File: src/rtl/row_sweep_scheduler.sv
// Row-at-a-time sweep of the light grid: replays the instruction buffer per row,
// forwards covering spans to the row datapath and accumulates row sums.
// Optional build macro ROW_SWEEP_SATURATE_EN makes the accumulator saturate instead of wrap.
module row_sweep_scheduler #(
  parameter int INSTRUCTION_WIDTH = 50,
  parameter int POS_WIDTH         = 12,
  parameter int GRID_SIZE         = 1000,
  parameter int ROW_SUM_WIDTH     = 16,
  parameter int RESULT_WIDTH      = 24
) (
  input  logic                         clk,
  input  logic                         reset_n,
  input  logic                         start,
  output logic                         instr_rewind,
  input  logic                         instr_valid,
  output logic                         instr_ready,
  input  logic                         instr_last,
  input  logic [INSTRUCTION_WIDTH-1:0] instr_data,
  output logic                         row_clear,
  input  logic                         row_idle,
  output logic                         span_valid,
  input  logic                         span_ready,
  output logic [1:0]                   span_op,
  output logic [POS_WIDTH-1:0]         span_x_lo,
  output logic [POS_WIDTH-1:0]         span_x_hi,
  output logic                         sum_req,
  input  logic                         sum_valid,
  input  logic [ROW_SUM_WIDTH-1:0]     sum_data,
  output logic [POS_WIDTH-1:0]         row_index,
  output logic                         count_done,
  output logic [RESULT_WIDTH-1:0]      count_value
);

  typedef enum logic [3:0] {
    S_IDLE, S_REWIND, S_REWIND_WAIT, S_CLEAR, S_CLEAR_WAIT,
    S_FETCH, S_ISSUE, S_SUM_REQ, S_SUM_WAIT, S_DONE
  } state_e;

  localparam logic [POS_WIDTH-1:0] LAST_ROW = POS_WIDTH'(GRID_SIZE - 1);
  localparam logic [POS_WIDTH-1:0] ROW_ONE  = POS_WIDTH'(1);

  state_e                  state_q;
  logic                    instr_rewind_q, instr_ready_q, row_clear_q;
  logic                    span_valid_q, sum_req_q, count_done_q, last_q;
  logic [1:0]              span_op_q;
  logic [POS_WIDTH-1:0]    span_x_lo_q, span_x_hi_q, row_index_q;
  logic [RESULT_WIDTH-1:0] count_value_q, count_d;

  logic [1:0]           op_s;
  logic [POS_WIDTH-1:0] xs_s, ys_s, xe_s, ye_s, xlo_s, xhi_s, ylo_s, yhi_s;
  logic                 hit_s;

  assign op_s  = instr_data[4*POS_WIDTH+1 -: 2];
  assign xs_s  = instr_data[4*POS_WIDTH-1 -: POS_WIDTH];
  assign ys_s  = instr_data[3*POS_WIDTH-1 -: POS_WIDTH];
  assign xe_s  = instr_data[2*POS_WIDTH-1 -: POS_WIDTH];
  assign ye_s  = instr_data[POS_WIDTH-1 -: POS_WIDTH];
  // Corners may arrive in either order; normalise before the row test.
  assign xlo_s = (xs_s <= xe_s) ? xs_s : xe_s;
  assign xhi_s = (xs_s <= xe_s) ? xe_s : xs_s;
  assign ylo_s = (ys_s <= ye_s) ? ys_s : ye_s;
  assign yhi_s = (ys_s <= ye_s) ? ye_s : ys_s;
  assign hit_s = (ylo_s <= row_index_q) && (row_index_q <= yhi_s) && (op_s != 2'd3);

`ifdef ROW_SWEEP_SATURATE_EN
  localparam int SUM_W = ((RESULT_WIDTH > ROW_SUM_WIDTH) ? RESULT_WIDTH : ROW_SUM_WIDTH) + 1;
  logic [SUM_W-1:0] acc_wide_s;
  logic             ovf_s, ovf_q;
  logic [7:0]       dbg_s;
  assign acc_wide_s = SUM_W'(count_value_q) + SUM_W'(sum_data);
  assign ovf_s      = |acc_wide_s[SUM_W-1:RESULT_WIDTH];
  assign dbg_s      = {7'd0, ovf_q};
  // Saturating accumulate: clamp to all-ones when the wide sum spills over.
  always_comb begin
    count_d = acc_wide_s[RESULT_WIDTH-1:0];
    if (ovf_s) begin
      count_d = {RESULT_WIDTH{1'b1}};
    end else begin
      count_d = acc_wide_s[RESULT_WIDTH-1:0];
    end
  end
`else
  // Wrapping accumulate of the zero-extended row sum.
  always_comb begin
    count_d = count_value_q + RESULT_WIDTH'(sum_data);
  end
`endif

  // Sweep FSM; every output is a register updated here.
  always_ff @(posedge clk or negedge reset_n) begin
    if (!reset_n) begin
      state_q        <= S_IDLE;
      instr_rewind_q <= 1'b0;
      instr_ready_q  <= 1'b0;
      row_clear_q    <= 1'b0;
      span_valid_q   <= 1'b0;
      span_op_q      <= 2'd0;
      span_x_lo_q    <= '0;
      span_x_hi_q    <= '0;
      sum_req_q      <= 1'b0;
      row_index_q    <= '0;
      count_done_q   <= 1'b0;
      count_value_q  <= '0;
      last_q         <= 1'b0;
`ifdef ROW_SWEEP_SATURATE_EN
      ovf_q          <= 1'b0;
`endif
    end else begin
      instr_rewind_q <= 1'b0;
      row_clear_q    <= 1'b0;
      sum_req_q      <= 1'b0;
      case (state_q)
        S_IDLE, S_DONE: begin
          if (start) begin
            count_value_q  <= '0;
            count_done_q   <= 1'b0;
            row_index_q    <= '0;
            instr_rewind_q <= 1'b1;
            state_q        <= S_REWIND;
          end
        end
        S_REWIND:      state_q <= S_REWIND_WAIT;
        S_REWIND_WAIT: begin
          row_clear_q <= 1'b1;
          state_q     <= S_CLEAR;
        end
        S_CLEAR:       state_q <= S_CLEAR_WAIT;
        S_CLEAR_WAIT: begin
          if (row_idle) begin
            instr_ready_q <= 1'b1;
            state_q       <= S_FETCH;
          end
        end
        S_FETCH: begin
          if (instr_valid && hit_s) begin
            span_op_q     <= op_s;
            span_x_lo_q   <= xlo_s;
            span_x_hi_q   <= xhi_s;
            last_q        <= instr_last;
            span_valid_q  <= 1'b1;
            instr_ready_q <= 1'b0;
            state_q       <= S_ISSUE;
          end else if (instr_valid && instr_last) begin
            instr_ready_q <= 1'b0;
            state_q       <= S_SUM_REQ;
          end
        end
        S_ISSUE: begin
          if (span_ready) begin
            span_valid_q <= 1'b0;
            if (last_q) begin
              state_q <= S_SUM_REQ;
            end else begin
              instr_ready_q <= 1'b1;
              state_q       <= S_FETCH;
            end
          end
        end
        S_SUM_REQ: begin
          if (row_idle) begin
            sum_req_q <= 1'b1;
            state_q   <= S_SUM_WAIT;
          end
        end
        S_SUM_WAIT: begin
          if (sum_valid) begin
            count_value_q <= count_d;
`ifdef ROW_SWEEP_SATURATE_EN
            ovf_q         <= ovf_q | ovf_s;
`endif
            if (row_index_q == LAST_ROW) begin
              count_done_q <= 1'b1;
              state_q      <= S_DONE;
            end else begin
              row_index_q    <= row_index_q + ROW_ONE;
              instr_rewind_q <= 1'b1;
              state_q        <= S_REWIND;
            end
          end
        end
        default: state_q <= S_IDLE;
      endcase
    end
  end

  assign instr_rewind = instr_rewind_q;
  assign instr_ready  = instr_ready_q;
  assign row_clear    = row_clear_q;
  assign span_valid   = span_valid_q;
  assign span_op      = span_op_q;
  assign span_x_lo    = span_x_lo_q;
  assign span_x_hi    = span_x_hi_q;
  assign sum_req      = sum_req_q;
  assign row_index    = row_index_q;
  assign count_done   = count_done_q;
  assign count_value  = count_value_q;

endmodule

File: config.mk
export PLATFORM = ihp-sg13g2
export DESIGN_NAME = row_sweep_scheduler
export DESIGN_NICKNAME = d
export VERILOG_FILES = /design/src/rtl/row_sweep_scheduler.sv
export SDC_FILE = /design/constraint.sdc
export NUM_CORES = 1
export LEC_CHECK = 0
export ABC_AREA = 1
export BUFFER_PORTS_ARGS = -buffer_cell sg13g2_buf_1
export CAP_MARGIN = 10
export CORE_ASPECT_RATIO = 1.1
export CORE_MARGIN = 22
export CORE_UTILIZATION = 50
export DETAILED_ROUTE_END_ITERATION = 8
export HOLD_SLACK_MARGIN = 0.1
export PLACE_DENSITY = 0.72
export SYNTH_ARGS = -nofsm -noshare
export SYNTH_HDL_FRONTEND = slang
export SYNTH_SLANG_ARGS = --single-unit
File: constraint.sdc
create_clock -name clk -period 2.6 [get_ports clk]
set_input_delay 0.52 -clock clk [delete_from_list [all_inputs] [get_ports clk]]
set_output_delay 0.52 -clock clk [all_outputs]
set_load 0.005 [all_outputs]
# [Yosys cells after proc, flatten, opt, wreduce, memory -nomap -nowiden]
# Index checks and enable logic that the tools add are counted.
[totals] regBits=73 latchBits=0 mem_bits_rw=0 rom_bits=0 input_bits=74 wordCells=97 mem_count=0
[op_classes] add_sub_neg=2 multipliers=0 n_div=0 n_lt_le_gt_ge=4 n_eq_ne=21 shift=0 n_mux=41 bitwise_logic=0 n_reduce_logical=16
[op_table] cell="2-to-1 mux 12 bit" n=7
[op_table] cell="<= comparator 12 bit" n=4
[op_table] cell="2-to-1 mux 24 bit" n=2
[op_table] cell="one-hot mux 24 bit (2 select lines)" n=1
[op_table] cell="one-hot mux 4 bit (9 select lines)" n=1
[op_table] cell="2-to-1 mux 4 bit" n=8
[op_table] cell="adder 24 x 16 -> 24 bit" n=1
[op_table] cell="one-hot mux 12 bit (2 select lines)" n=1
[op_table] cell="inequality test 2 bit (second input constant)" n=10
[op_table] cell="== test 4 x 3 -> 1 bit (second input constant)" n=4
[op_table] cell="2-to-1 mux 1 bit" n=16
[op_table] cell="adder 12 x 1 -> 12 bit (second input constant)" n=1
[op_table] cell="== test 12 x 10 -> 1 bit (second input constant)" n=1
[op_table] cell="== test 4 x 2 -> 1 bit (second input constant)" n=2
[op_table] cell="== test 4 bit (second input constant)" n=2
[op_table] cell="AND reduction 4 bit" n=2
[op_table] cell="one-hot mux 1 bit (2 select lines)" n=3
[op_table] cell="AND reduction 3 bit" n=2
[op_table] cell="AND reduction 6 bit" n=1
[op_table] cell="AND reduction 5 bit" n=1
[op_table] cell="== test 4 x 1 -> 1 bit (second input constant)" n=1
[op_table] cell="logical AND 1 bit" n=4
[op_table] cell="logical NOT 4 bit" n=1
[op_table] cell="nonzero test 2 bit" n=2
[op_table] cell="other kinds (6)" n=6

# [Longest topological paths before layout]
# Gate-level depths: netlist of run 1.
[logic_depth] ltp_word=8 ltp_mapped=30 depth_no_buf=28

# [Least setup slack after synthesis of run 1]
# Ideal clock, no wire load.
[synth_timing] path_kind="input-to-reg" from="in instr_data[5]" to="reg span_op_q[0], in the netlist span_op[0]" setup_ps=122 arrival_time_ps=2241 required_time_ps=2478 setup_slack_ps=237 cell_stages=27 cell_sequence="inv_2 nor2_1 a21oi_1 nand2_1 nor2_2 nand2_1 nand2_2 nand2_2 nand2_2 nand2_2 nand2_2 nand2_2 buf_8 nand2_2 nand2_2 xnor2_1 nor2_2 nand2_1 nor2_2 nand2_1 nand3_1 nand2_1 nand3_1 nand2b_1 buf_4 buf_4 mux2_1"
[synth_via] elab_chain_len=7
[synth_lines] element="start: declaration" line="18" rtl="input logic [INSTRUCTION_WIDTH-1:0] instr_data,"
[synth_lines] element="<= comparator 12 bit" line="61, 62"
[synth_lines] element="2-to-1 mux 12 bit, on equally long branches" line="61, 62"
[synth_lines] element="<= comparator 12 bit" line="63" rtl="assign hit_s = (ylo_s <= row_index_q) && (row_index_q <= yhi_s) && (op_s != 2'd3);"
[synth_lines] element="logical AND 1 bit (*) (2 in a row)" line="63"
[synth_lines] element="logical AND 1 bit (*)" line="135" rtl="if (instr_valid && hit_s) begin"
[synth_lines] element="AND reduction 2 bit (no source line) (*)"
[synth_lines] element="end signal: assignment" line="136" rtl="span_op_q <= op_s;"
[synth_lines] element="end: declaration" line="45" rtl="logic [1:0] span_op_q;"
# Mark *: on every way between the ends. The rest lies on a longest branch, timed or not.
# A chain may end at the register's enable or synchronous reset.

# [Worst setup path after layout of run 1]
[layout_timing] from="in instr_data[26]" to="reg span_x_lo_q[10], in the netlist span_x_lo[10]"
[layout_via] elab_chain_len=7
[layout_lines] element="<= comparator 12 bit" line="61, 62"
[layout_lines] element="2-to-1 mux 12 bit, on equally long branches" line="61, 62"
[layout_lines] element="<= comparator 12 bit" line="63"
[layout_lines] element="logical AND 1 bit (*) (2 in a row)" line="63"
[layout_lines] element="logical AND 1 bit (*)" line="135"
[layout_lines] element="AND reduction 2 bit (no source line) (*)"
[layout_lines] element="end signal: assignment" line="137" rtl="span_x_lo_q <= xlo_s;"
[layout_lines] element="end: declaration" line="46" rtl="logic [POS_WIDTH-1:0] span_x_lo_q, span_x_hi_q, row_index_q;"
# Marked as above.

==> metrics, run 1 <==
largest net degree at the start of global routing 17; Switching Share 27.5%; Worst-Skew Late Latency 0.30 ns; syn avg cell area 11.7 µm²; Worst path max stage delay 0.15 ns; pre-CTS WS -0.210 ns; filler instances 1140; Worst Path Arrival 2.58 ns; Ports 142; number of max-cap violations 0; Post-Syn Area 0.0101 mm²; Seq cells post-synth 73; cell leakage power 506 nW; Initial Util 50.7%; cells after synthesis 862; cts hold-fix bufs 0; Core ar. 0.0200 mm²; Crit path buffers/inverters 6; relative slew slack 86.0%; worst path cell trace buf_1 > xor2_1 > nor2_2 > nand4_1 > nor3_2 > nand3_1 > buf_2 > buf_8 > buf_2 > nand3_1 > nand3_1 > nand2_1 > nor2_2 > nand2_1 > nand2b_1 > nand2_1 > nand3_1 > nand2_1 > nand3_1 > nand2b_2 > buf_4 > buf_2 > o21ai_1; Simple-Gate Fraction of Synth Area 40.5%; failing checks max-fanout violations; DP HPWL 18600 µm; vias in the first global route 5953; Tap Count 0; sequential share of power 45.3%; Compound-Gate Fraction of Synth Area 12.3%; Worst-path clk slew 0.03 ns; dpl cells 1093; vias 6072; n_diodes 0; final worst slack 0.180 ns; CTS tree built; final worst path period share 93.1%; Setup crit start kind input pin; outcome complete, but fails checks; Final Wtd Congestion 0.548; internal cell power 3.50 mW; share of total power in combinational logic 27.6%; Die ar. 0.0347 mm²; # setup viols final 0; GRT overflow 0; fmax 0.413 GHz; WHS 0.284 ns; most frequent cell on the critical path nand3_1; H-tree levels 4; Slowest cell on crit path nand2b_2; total power 4.82 mW; Routed Antenna Nets 0; total CTS buffers 17; Vias per Instance 5.38; Slew @ Worst Pin 0.351 ns; All-Layer GR Usage 8.91%; Area Growth Syn to Fin 26.7%; routed len/inst 20.0 µm; Placed Area 0.0118 mm²; CP max FO 8; largest family of logic cells by synthesized area simple AND/OR/NAND/NOR gates; Final Util 64.2%; Worst Path Required 2.76 ns; Initial DRC Count 250; hold crit path type flop to flop; PwrDens 377 mW/mm²; Total Wirelength 22600 µm; first-pass GRT wire length 35500 µm; CP endpoint kind flop; clk sink count 73; Max rail drop VDD 5520 µV; initial antenna violation count 0; Clock Skew 0.0104 ns; Die W 180 µm; share of layout cells above drive strength 1 10.8%; final hold vios 0; clk buf depth 2; Port Buffer Count 141; Netlist cell types 31; Cell Rows 39; delay-heaviest family, CP simple AND/OR/NAND/NOR gates; DR DRC count 0; Root Buffer Master buf_8; Slew Limit Fails 0; nets 1198; Final Critical Period 2.42 ns; Seq/Total Area, Yosys 35.4%; post-synthesis mux area share 0.538%; setup TNS 0 ns; final instance area 0.0128 mm²; DRT Pass-1 Iters 4; Final Non-Filler Cells 1129; xor/xnor cell area share of the yosys netlist 1.87%; Yosys Warn Count 1; sw power 1.33 mW; Clk pwr share 27.1%; Post-Syn Nets 936; Die Ht 193 µm; max-fanout violation count 1; CP Class input pin to flop
## repair_timing
action                                  CTS  global route
resized for setup                         0            32
setup buffers                             0            14
endpoints found under the setup margin    0            34
## sequential cells by signal (all words and copies together), names as in the netlist
name,cells
instr_ready,1
count_done,1
span_valid,1
count_value,24
instr_rewind,1
row_index,12
state_q,4
row_clear,1
span_x_hi,12
span_x_lo,12
sum_req,1
last_q,1
span_op,2
## power by group through the flow
stage | Clock (mW) | Sequential [mW] | Combinational [mW]
2_1_floorplan | 0 | 2.16 | 0.830
3_3_place_gp | 0 | 2.19 | 1.27
3_5_place_dp | 0 | 2.19 | 1.30
6_report | 1.31 | 2.18 | 1.33
4_1_cts | 1.33 | 2.19 | 1.30
5_1_grt | 1.37 | 2.21 | 1.52
## synthesized netlist by cell type
cell type / count / area [µm²]
a21o_1: 2 / 25.4
a21oi_1: 34 / 308
a21oi_2: 1 / 14.5
a22oi_1: 6 / 65.1
and2_1: 10 / 90.7
and3_1: 1 / 12.7
and4_1: 1 / 14.5
buf_1: 11 / 79.8
buf_2: 3 / 27.2
buf_4: 8 / 116
buf_8: 3 / 70.8
dfrbpq_1: 73 / 3580
inv_1: 109 / 593
inv_2: 5 / 36.3
inv_4: 2 / 21.8
mux2_1: 3 / 54.4
nand2_1: 213 / 1550
nand2_2: 38 / 414
nand2b_1: 21 / 191
nand3_1: 67 / 608
nand3b_1: 2 / 25.4
nand4_1: 8 / 87.1
nor2_1: 85 / 617
nor2_2: 13 / 142
nor2b_1: 12 / 109
nor3_1: 22 / 200
nor4_1: 3 / 32.7
o21ai_1: 92 / 835
or2_1: 1 / 9.07
xnor2_1: 6 / 87.1
xor2_1: 7 / 102
## layout by cell type, fill, tap and decap left out, drive strengths merged, types with 21 or more instances in the layout
master / netlist / routed
nand2b: 21 / 21
nor2: 98 / 98
nand3: 67 / 67
a21oi: 35 / 35
nor3: 22 / 22
o21ai: 92 / 92
inv: 116 / 123
buf: 25 / 285
dfrbpq: 73 / 73
nand2: 251 / 251
## metal layers
metal,GRT usage [%],wire length (µm)
Metal2,23.3,12600
Metal3,13.3,9430
Metal4,0.225,633
Metal5,0,0
## final cells by class
type | count | area, µm² | area share (%)
Clock buffer | 17 | 749 | 5.85
Clock inverter | 7 | 38.1 | 0.297
Inverter | 116 | 651 | 5.08
Multi-Input combinational cell | 648 | 5680 | 44.3
Sequential cell | 73 | 3580 | 27.9
Timing Repair Buffer | 268 | 2120 | 16.6
## kinds of logic after synthesis
kind of cell,count (synthesis)
and+or+nand+nor,497
buffers and inverters,141
AOI/OAI and AO/OA,135
DFF,73
xor gates and xnor gates,13
muxes,3
## worst register-to-register path, delay by kind of cell, from the launching register on
kind / cells / stage delay, ns
xor gates and xnor gates: 1 / 0.13
AOI/OAI and AO/OA: 4 / 0.33
DFF: 1 / 0.20
and+or+nand+nor: 20 / 1.47
## final timing paths
kind | from | endpoint | slack (ns) | cells past startpoint
max in group asynchronous | reset_n | row_index[9] | 1.50 | 3
min | span_x_hi[2] | span_x_hi[2] | 0.28 | 2
min reg2reg | span_x_hi[2] | span_x_hi[2] | 0.28 | 2
max | instr_data[26] | span_x_lo[10] | 0.18 | 23
max reg2reg | count_value[1] | count_value[20] | 0.35 | 25
min in group asynchronous | reset_n | span_x_lo[1] | 0.57 | 1
Note: power is estimated with default switching activity, not from simulation.
==> run 2, diff against run 1 <==
ABC_AREA = 0   (was 1)
CORE_ASPECT_RATIO = unset   (was 1.1)
PLACE_DENSITY = 0.7   (was 0.72)
==> run 2 against run 1 <==
Net effect:
- critical endpoint is now span_x_lo[1]
- die area grew 9.0%
- utilization is 1.3 points higher
- first-iteration DRC count up 60%
- sequential power increased by 7%
- critical path type unchanged
- highest routed layer is now Metal5
- the flow finishes with violations (max-fanout violations, negative setup slack)
==> metrics, run 2 <==
outcome complete, but fails checks; failing checks max-fanout violations, negative setup slack; nets 1214 (+1.3%); relative slew slack 84.2% (-1.8 points); Post-Syn Nets 916 (-2.1%); PwrDens 367 mW/mm² (-2.6%); cell leakage power 556 nW (+9.9%); Routed Antenna Nets 0 (unchanged); worst path cell trace buf_16 > xor2_1 > or4_1 > nor3_2 > a221oi_1 > or4_1 > buf_2 > buf_8 > nand3_1 > nand4_1 > nor4_2 > buf_1 > and4_1 > a21o_1 > nand4_1 > buf_8 > buf_16 > mux2_1; vias 6801 (+12%); ranking of synthesized cells by area dfrbpq_1 (32%), mux2_1 (8.3%), o21ai_1 (6.5%); Total Wirelength 26700 µm (+18%); Slew Limit Fails 0 (unchanged); Netlist cell types 32 (+3.2%); Seq cells post-synth 73 (unchanged); WHS 0.298 ns (+0.0140 ns); Synth top area share 31.6% (-3.8 points); Tap Count 0 (unchanged); Vias per Instance 5.94 (+10%); CP max FO 7 (-1); commonest non-fill, non-tap cells in the layout buf_1 (304), nand2_1 (83), o21ai_1 (81), dfrbpq_1 (73), nor2_1 (66); Worst-path clk slew 0.03 ns (about the same); Core ar. 0.0221 mm² (+11%); clk sink count 73 (unchanged); largest net degree at the start of global routing 17 (unchanged); Slowest cell on crit path or4_1; RSZ-0062 raised after global routing true; fmax 0.373 GHz (-9.7%); Max rail drop VDD 6260 µV (+13%); commonest non-fill, non-tap cell in the layout buf_1; All-Layer GR Usage 9.31% (+0.40 points); final hold vios 0 (unchanged); most used routing layer Metal2; number of max-cap violations 0 (unchanged); Post-Syn Area 0.0113 mm² (+12%); Slew @ Worst Pin 0.395 ns (+0.0439 ns); syn avg cell area 13.4 µm² (+15%); Worst path max stage delay 0.24 ns (+0.09 ns); GRT overflow 0 (unchanged); DR DRC count 0 (unchanged); cells after synthesis 842 (-2.3%); Final Wtd Congestion 0.572 (+4.4%); GR Util Metal4 0.175% (-0.050 points); total CTS buffers 17 (unchanged); Clock Skew 0.00998 ns (-0.000429 ns); CP Class input pin to flop; ys flop type dfrbpq_1; Post-synth top cells nand2_1 (84), o21ai_1 (81), dfrbpq_1 (73); Area Growth Syn to Fin 28.2%; Worst-Skew Late Latency 0.29 ns (about the same); DP HPWL 21900 µm (+18%); share of layout cells above drive strength 1 6.11% (-4.7 points); final worst path period share 103% (+10 points); Seq/Total Area, Yosys 31.6% (-3.8 points); Ports 142 (unchanged); Die W 194 µm (+8.3%); GRT Metal2 Usage 21.8% (-1.6 points); DRT Pass-1 Iters 5 (+1); Root Buffer Master buf_8; Yosys Warn Count 1 (unchanged); clk buf depth 2 (unchanged); hold crit path type flop to flop; Initial DRC Count 401 (+60%); n_diodes 0 (unchanged); area leader, netlist dfrbpq_1; Port Buffer Count 141 (unchanged); flip-flop count of the largest register after layout 24 (unchanged); Final Critical Period 2.68 ns (+0.260 ns); Placed Area 0.0132 mm² (+12%); CTS tree built; Worst Path Required 2.77 ns (about the same); pre-CTS WS -0.420 ns (-0.210 ns); Cell Rows 39 (unchanged); H-tree levels 4 (unchanged); routed len/inst 23.3 µm (+16%); first-pass GRT wire length 42300 µm (+19%); final worst slack -0.0803 ns (-0.260 ns); Worst Path Arrival 2.85 ns (+0.27 ns); count leader, synth nand2_1; vias in the first global route 6838 (+15%); final instance area 0.0145 mm² (+13%); max-fanout violation count 1 (unchanged); # setup viols final 31 (+31); GRT Metal3 Usage 15.9% (+2.6 points); Initial Util 51.1% (+0.42 points); Die Ht 194 µm (+0.67%); Die ar. 0.0378 mm² (+9.0%); cts hold-fix bufs 0 (unchanged); CP endpoint kind flop; Setup crit start kind input pin; initial antenna violation count 0 (unchanged)
==> run 2: changes by cell type after synthesis, moves of 13 or more <==
cell	before	now
xor2_1	7	20
nand2_1	213	84
nor2_1	85	67
buf_1	11	46
xnor2_1	6	26
nand4_1	8	26
inv_1	109	42
a21o_1	2	19
nor4_1	3	17
nand2_2	38	0
a21oi_1	34	49
a221oi_1	0	22
mux2_1	3	52
nor2_2	13	0
==> run 2: report_power, final <==
group | switching (mW) | internal (mW) | total (mW)
Combinational | 0.897 | 0.785 | 1.68
Sequential | 0.242 | 2.09 | 2.33
Clock | 0.380 | 0.927 | 1.31
Total | 1.52 | 3.80 | 5.32
==> run 2: routing by layer <==
layer	up-vias	routed length, µm
Metal2	3029	13300
Metal1	3619	-
Metal4	2	726
Metal5	-	46
Metal3	151	12600
==> run 2: final timing paths <==
path	depth (start not counted)	from	slack [ns]	endpoint
setup / recovery	18	instr_data[28]	-0.08	span_x_lo[1]
hold / removal	2	count_done	0.30	count_done
setup reg to reg	15	count_value[0]	0.28	count_value[18]
hold reg to reg	2	count_done	0.30	count_done
max in group asynchronous	4	reset_n	1.37	span_x_lo[10]
min in group asynchronous	1	reset_n	0.54	count_value[19]
==> run 2: area by class of cell <==
cell class / instances / area (µm²)
clock buffers: 17 / 749
clock inverters: 7 / 38.1
fillers: 1196 / 7650
inverters: 42 / 229
multi-input cells: 662 / 6990
flip-flops and latches: 73 / 3580
repair buffers: 344 / 2920
==> run 2: cell families (layout without fill, tap and decap cells) <==
family / Yosys count / in the layout / share of synthesized area, %
and+or+nand+nor: 379 / 379 / 30.1
AOI/OAI and AO/OA: 184 / 184 / 16.6
buffers and inverters: 107 / 410 / 7.12
DFF: 73 / 73 / 31.6
muxes: 53 / 53 / 8.68
xor gates and xnor gates: 46 / 46 / 5.90
==> run 2: metrics by stage <==
| stage | cells | total power, mW | setup TNS, ns | util, % |
|---|---|---|---|---|
| final | 1145 | 5.32 | -2.02 | 65.5 |
| after global routing | 1145 | 5.63 | -7.11 | 65.5 |
| after CTS | 1130 | 5.33 | -0.000654 | 64.6 |
| after detailed placement | 1095 | 3.98 | -11.72 | 59.8 |
| after global placement | 1095 | 3.95 | -10.22 | 59.8 |
| after floorplan | 842 | 3.34 | -4.41 | - |
==> run 2: critical path, delay by kind of cell <==
family,cells,cell delay (ns)
and+or+nand+nor,8,1.33
buffers and inverters,6,0.59
AOI/OAI and AO/OA,2,0.17
muxes,1,0.13
xor gates and xnor gates,1,0.10
==> run 2: timing repair <==
action                                  4_1_cts  5_1_grt
gates resized for setup                      20       10
setup buffers                                11       16
endpoints found under the setup margin       29       34
pin swaps                                    14       29
==> run 3, diff against run 2 <==
CTS_BUF_LIST = sg13g2_buf_8   (was unset)
==> run 3 against run 2 <==
Net effect:
- utilization fell by 1.0 points
- the flow still finishes with violations (max-fanout violations, negative setup slack)
- clock power fell by 40%
- clock-buffer cell count did not move
- cell count rose by 0.17%
- clock skew fell by 0.0034 ns
- critical endpoint unchanged
- maximum frequency fell by 3.8%
- largest cell class unchanged
- register-to-register slack barely moved
- critical path depth did not move
- via count rose by 0.26%
==> metrics, run 3 (synthesis results as in run 2) <==
Initial DRC Count 402 (+0.25%); Die ar. 0.0378 mm² (unchanged); Port Buffer Count 141 (unchanged); clk buf depth 2 (unchanged); Core ar. 0.0221 mm² (unchanged); Max rail drop VDD 5330 µV (-15%); CP Class input pin to flop; GRT Metal2 Usage 21.9% (+0.14 points); Die W 194 µm (unchanged); Routed Antenna Nets 0 (unchanged); H-tree levels 4 (unchanged); Cell Rows 39 (unchanged); commonest non-fill, non-tap cell in the layout buf_1; final worst path period share 107% (+4.1 points); Final Non-Filler Cells 1147 (+0.17%); vias 6819 (+0.26%); Clock Skew 0.00655 ns (-0.00343 ns); Slew @ Worst Pin 0.417 ns (+0.0224 ns); Setup crit start kind input pin; Slowest cell on crit path or4_1; Worst-Skew Late Latency 0.22 ns (-0.07 ns); GRT Metal3 Usage 16.0% (+0.036 points); relative slew slack 83.4% (-0.89 points); vias in the first global route 6825 (-0.19%); Die Ht 194 µm (unchanged); final hold vios 0 (unchanged); max-fanout violation count 1 (unchanged); worst path cell trace buf_16 > xor2_1 > or4_1 > nor3_2 > a221oi_1 > or4_1 > buf_2 > buf_8 > nand3_1 > nand4_1 > nor4_2 > buf_1 > and4_1 > a21o_1 > nand4_1 > buf_8 > buf_16 > mux2_1; dpl cells 1095 (unchanged); failing checks max-fanout violations, negative setup slack; cell leakage power 561 nW (+1.0%); RSZ-0062 raised after global routing true; initial antenna violation count 0 (unchanged); nets 1216 (+0.16%); All-Layer GR Usage 9.32% (+0.010 points); pre-CTS WS -0.420 ns (unchanged); Worst Path Arrival 2.89 ns (+0.04 ns); Area Growth Syn to Fin 26.1%; fmax 0.359 GHz (-3.8%); DR DRC count 0 (unchanged); Worst path max stage delay 0.24 ns (about the same); Initial Util 51.1% (unchanged); first-pass GRT wire length 42500 µm (+0.37%); routed len/inst 23.4 µm (+0.23%); Worst-path clk slew 0.03 ns (about the same); GRT overflow 0 (unchanged); Root Buffer Master buf_8; Tap Count 0 (unchanged); most used routing layer Metal2; DRT Pass-1 Iters 5 (unchanged); DP HPWL 21900 µm (unchanged); cts hold-fix bufs 0 (unchanged); Crit path buffers/inverters 6 (unchanged); n_diodes 0 (unchanged); PwrDens 337 mW/mm² (-8.0%); delay-heaviest family, CP simple AND/OR/NAND/NOR gates; CTS tree built; number of max-cap violations 0 (unchanged); # setup viols final 31 (unchanged); share of layout cells above drive strength 1 6.19% (+0.077 points); Final Wtd Congestion 0.572 (unchanged); Slew Limit Fails 0 (unchanged); flip-flop count of the largest register after layout 24 (unchanged); largest net degree at the start of global routing 17 (unchanged); commonest non-fill, non-tap cells in the layout buf_1 (302), nand2_1 (84), o21ai_1 (81), dfrbpq_1 (73), nor2_1 (66); setup TNS -4.87 ns (-2.86 ns); total CTS buffers 17 (unchanged); outcome complete, but fails checks; Ports 142 (unchanged); GR Util Metal4 0.0350% (-0.14 points); final worst slack -0.186 ns (-0.105 ns); CP endpoint kind flop; Vias per Instance 5.95 (about the same); hold crit path type flop to flop; Total Wirelength 26800 µm (+0.40%); clk sink count 73 (unchanged); Worst Path Required 2.70 ns (-0.07 ns); CP max FO 7 (unchanged); Final Critical Period 2.79 ns (+0.105 ns)
[run 3: changes by cell type in the layout (fill, tap and decap cells not counted)]
cell,previous run,this run
buf_1,304,302
buf_16,21,8
buf_2,22,23
buf_8,12,28
nand2_1,83,84
nand2_2,1,0
nand2b_1,32,33
nand2b_2,1,0
nor2b_1,19,20
nor2b_2,1,0
[run 3: path summary, 6_finish.rpt]
kind	startpoint	end	slack (ns)	cells after the start
max	instr_data[28]	span_x_lo[1]	-0.19	18
min	span_x_lo[2]	span_x_lo[2]	0.31	1
max reg2reg	count_value[0]	count_value[20]	0.27	15
min reg2reg	span_x_lo[2]	span_x_lo[2]	0.31	1
max in group asynchronous	reset_n	row_index[6]	1.30	4
min in group asynchronous	reset_n	count_value[19]	0.61	1
[run 3: power breakdown]
group	switching (mW)	internal [mW]
Sequential	0.244	2.08
Combinational	0.903	0.797
Clock	0.300	0.483
Total	1.45	3.37
[run 3: cell type report]
cell class                      count  area, µm²
Fill cell                        1225       7880
Multi-Input combinational cell    662       6980
Sequential cell                    73       3580
Timing Repair Buffer              346       3050
Clock buffer                       17        401
Inverter                           42        229
Clock inverter                      7       38.1
[run 3: timing repair]
action | in CTS | in global routing
pin swaps | 16 | 39
resized for setup | 23 | 14
cloned | 0 | 0
endpoints found under the setup margin | 31 | 39
setup buffers | 11 | 20
[run 3: metal layers]
| layer | share of wire (%) | wire (µm) |
|---|---|---|
| Metal4 | 2.7 | 724 |
| Metal3 | 47 | 12600 |
| Metal2 | 50 | 13400 |
| Metal5 | 0.29 | 79 |
[run 3: per-stage QoR]
stage / hold slack, ns / util, % / instance area (µm²) / total power [mW]
after CTS: 0.317 / 63.2 / 14000 / 4.81
after global placement: 0.290 / 59.8 / 13200 / 3.95
final: 0.313 / 64.4 / 14300 / 4.81
after floorplan: 0.278 / - / 11400 / 3.34
after detailed placement: 0.296 / 59.8 / 13200 / 3.98
after global routing: 0.326 / 64.4 / 14300 / 5.12
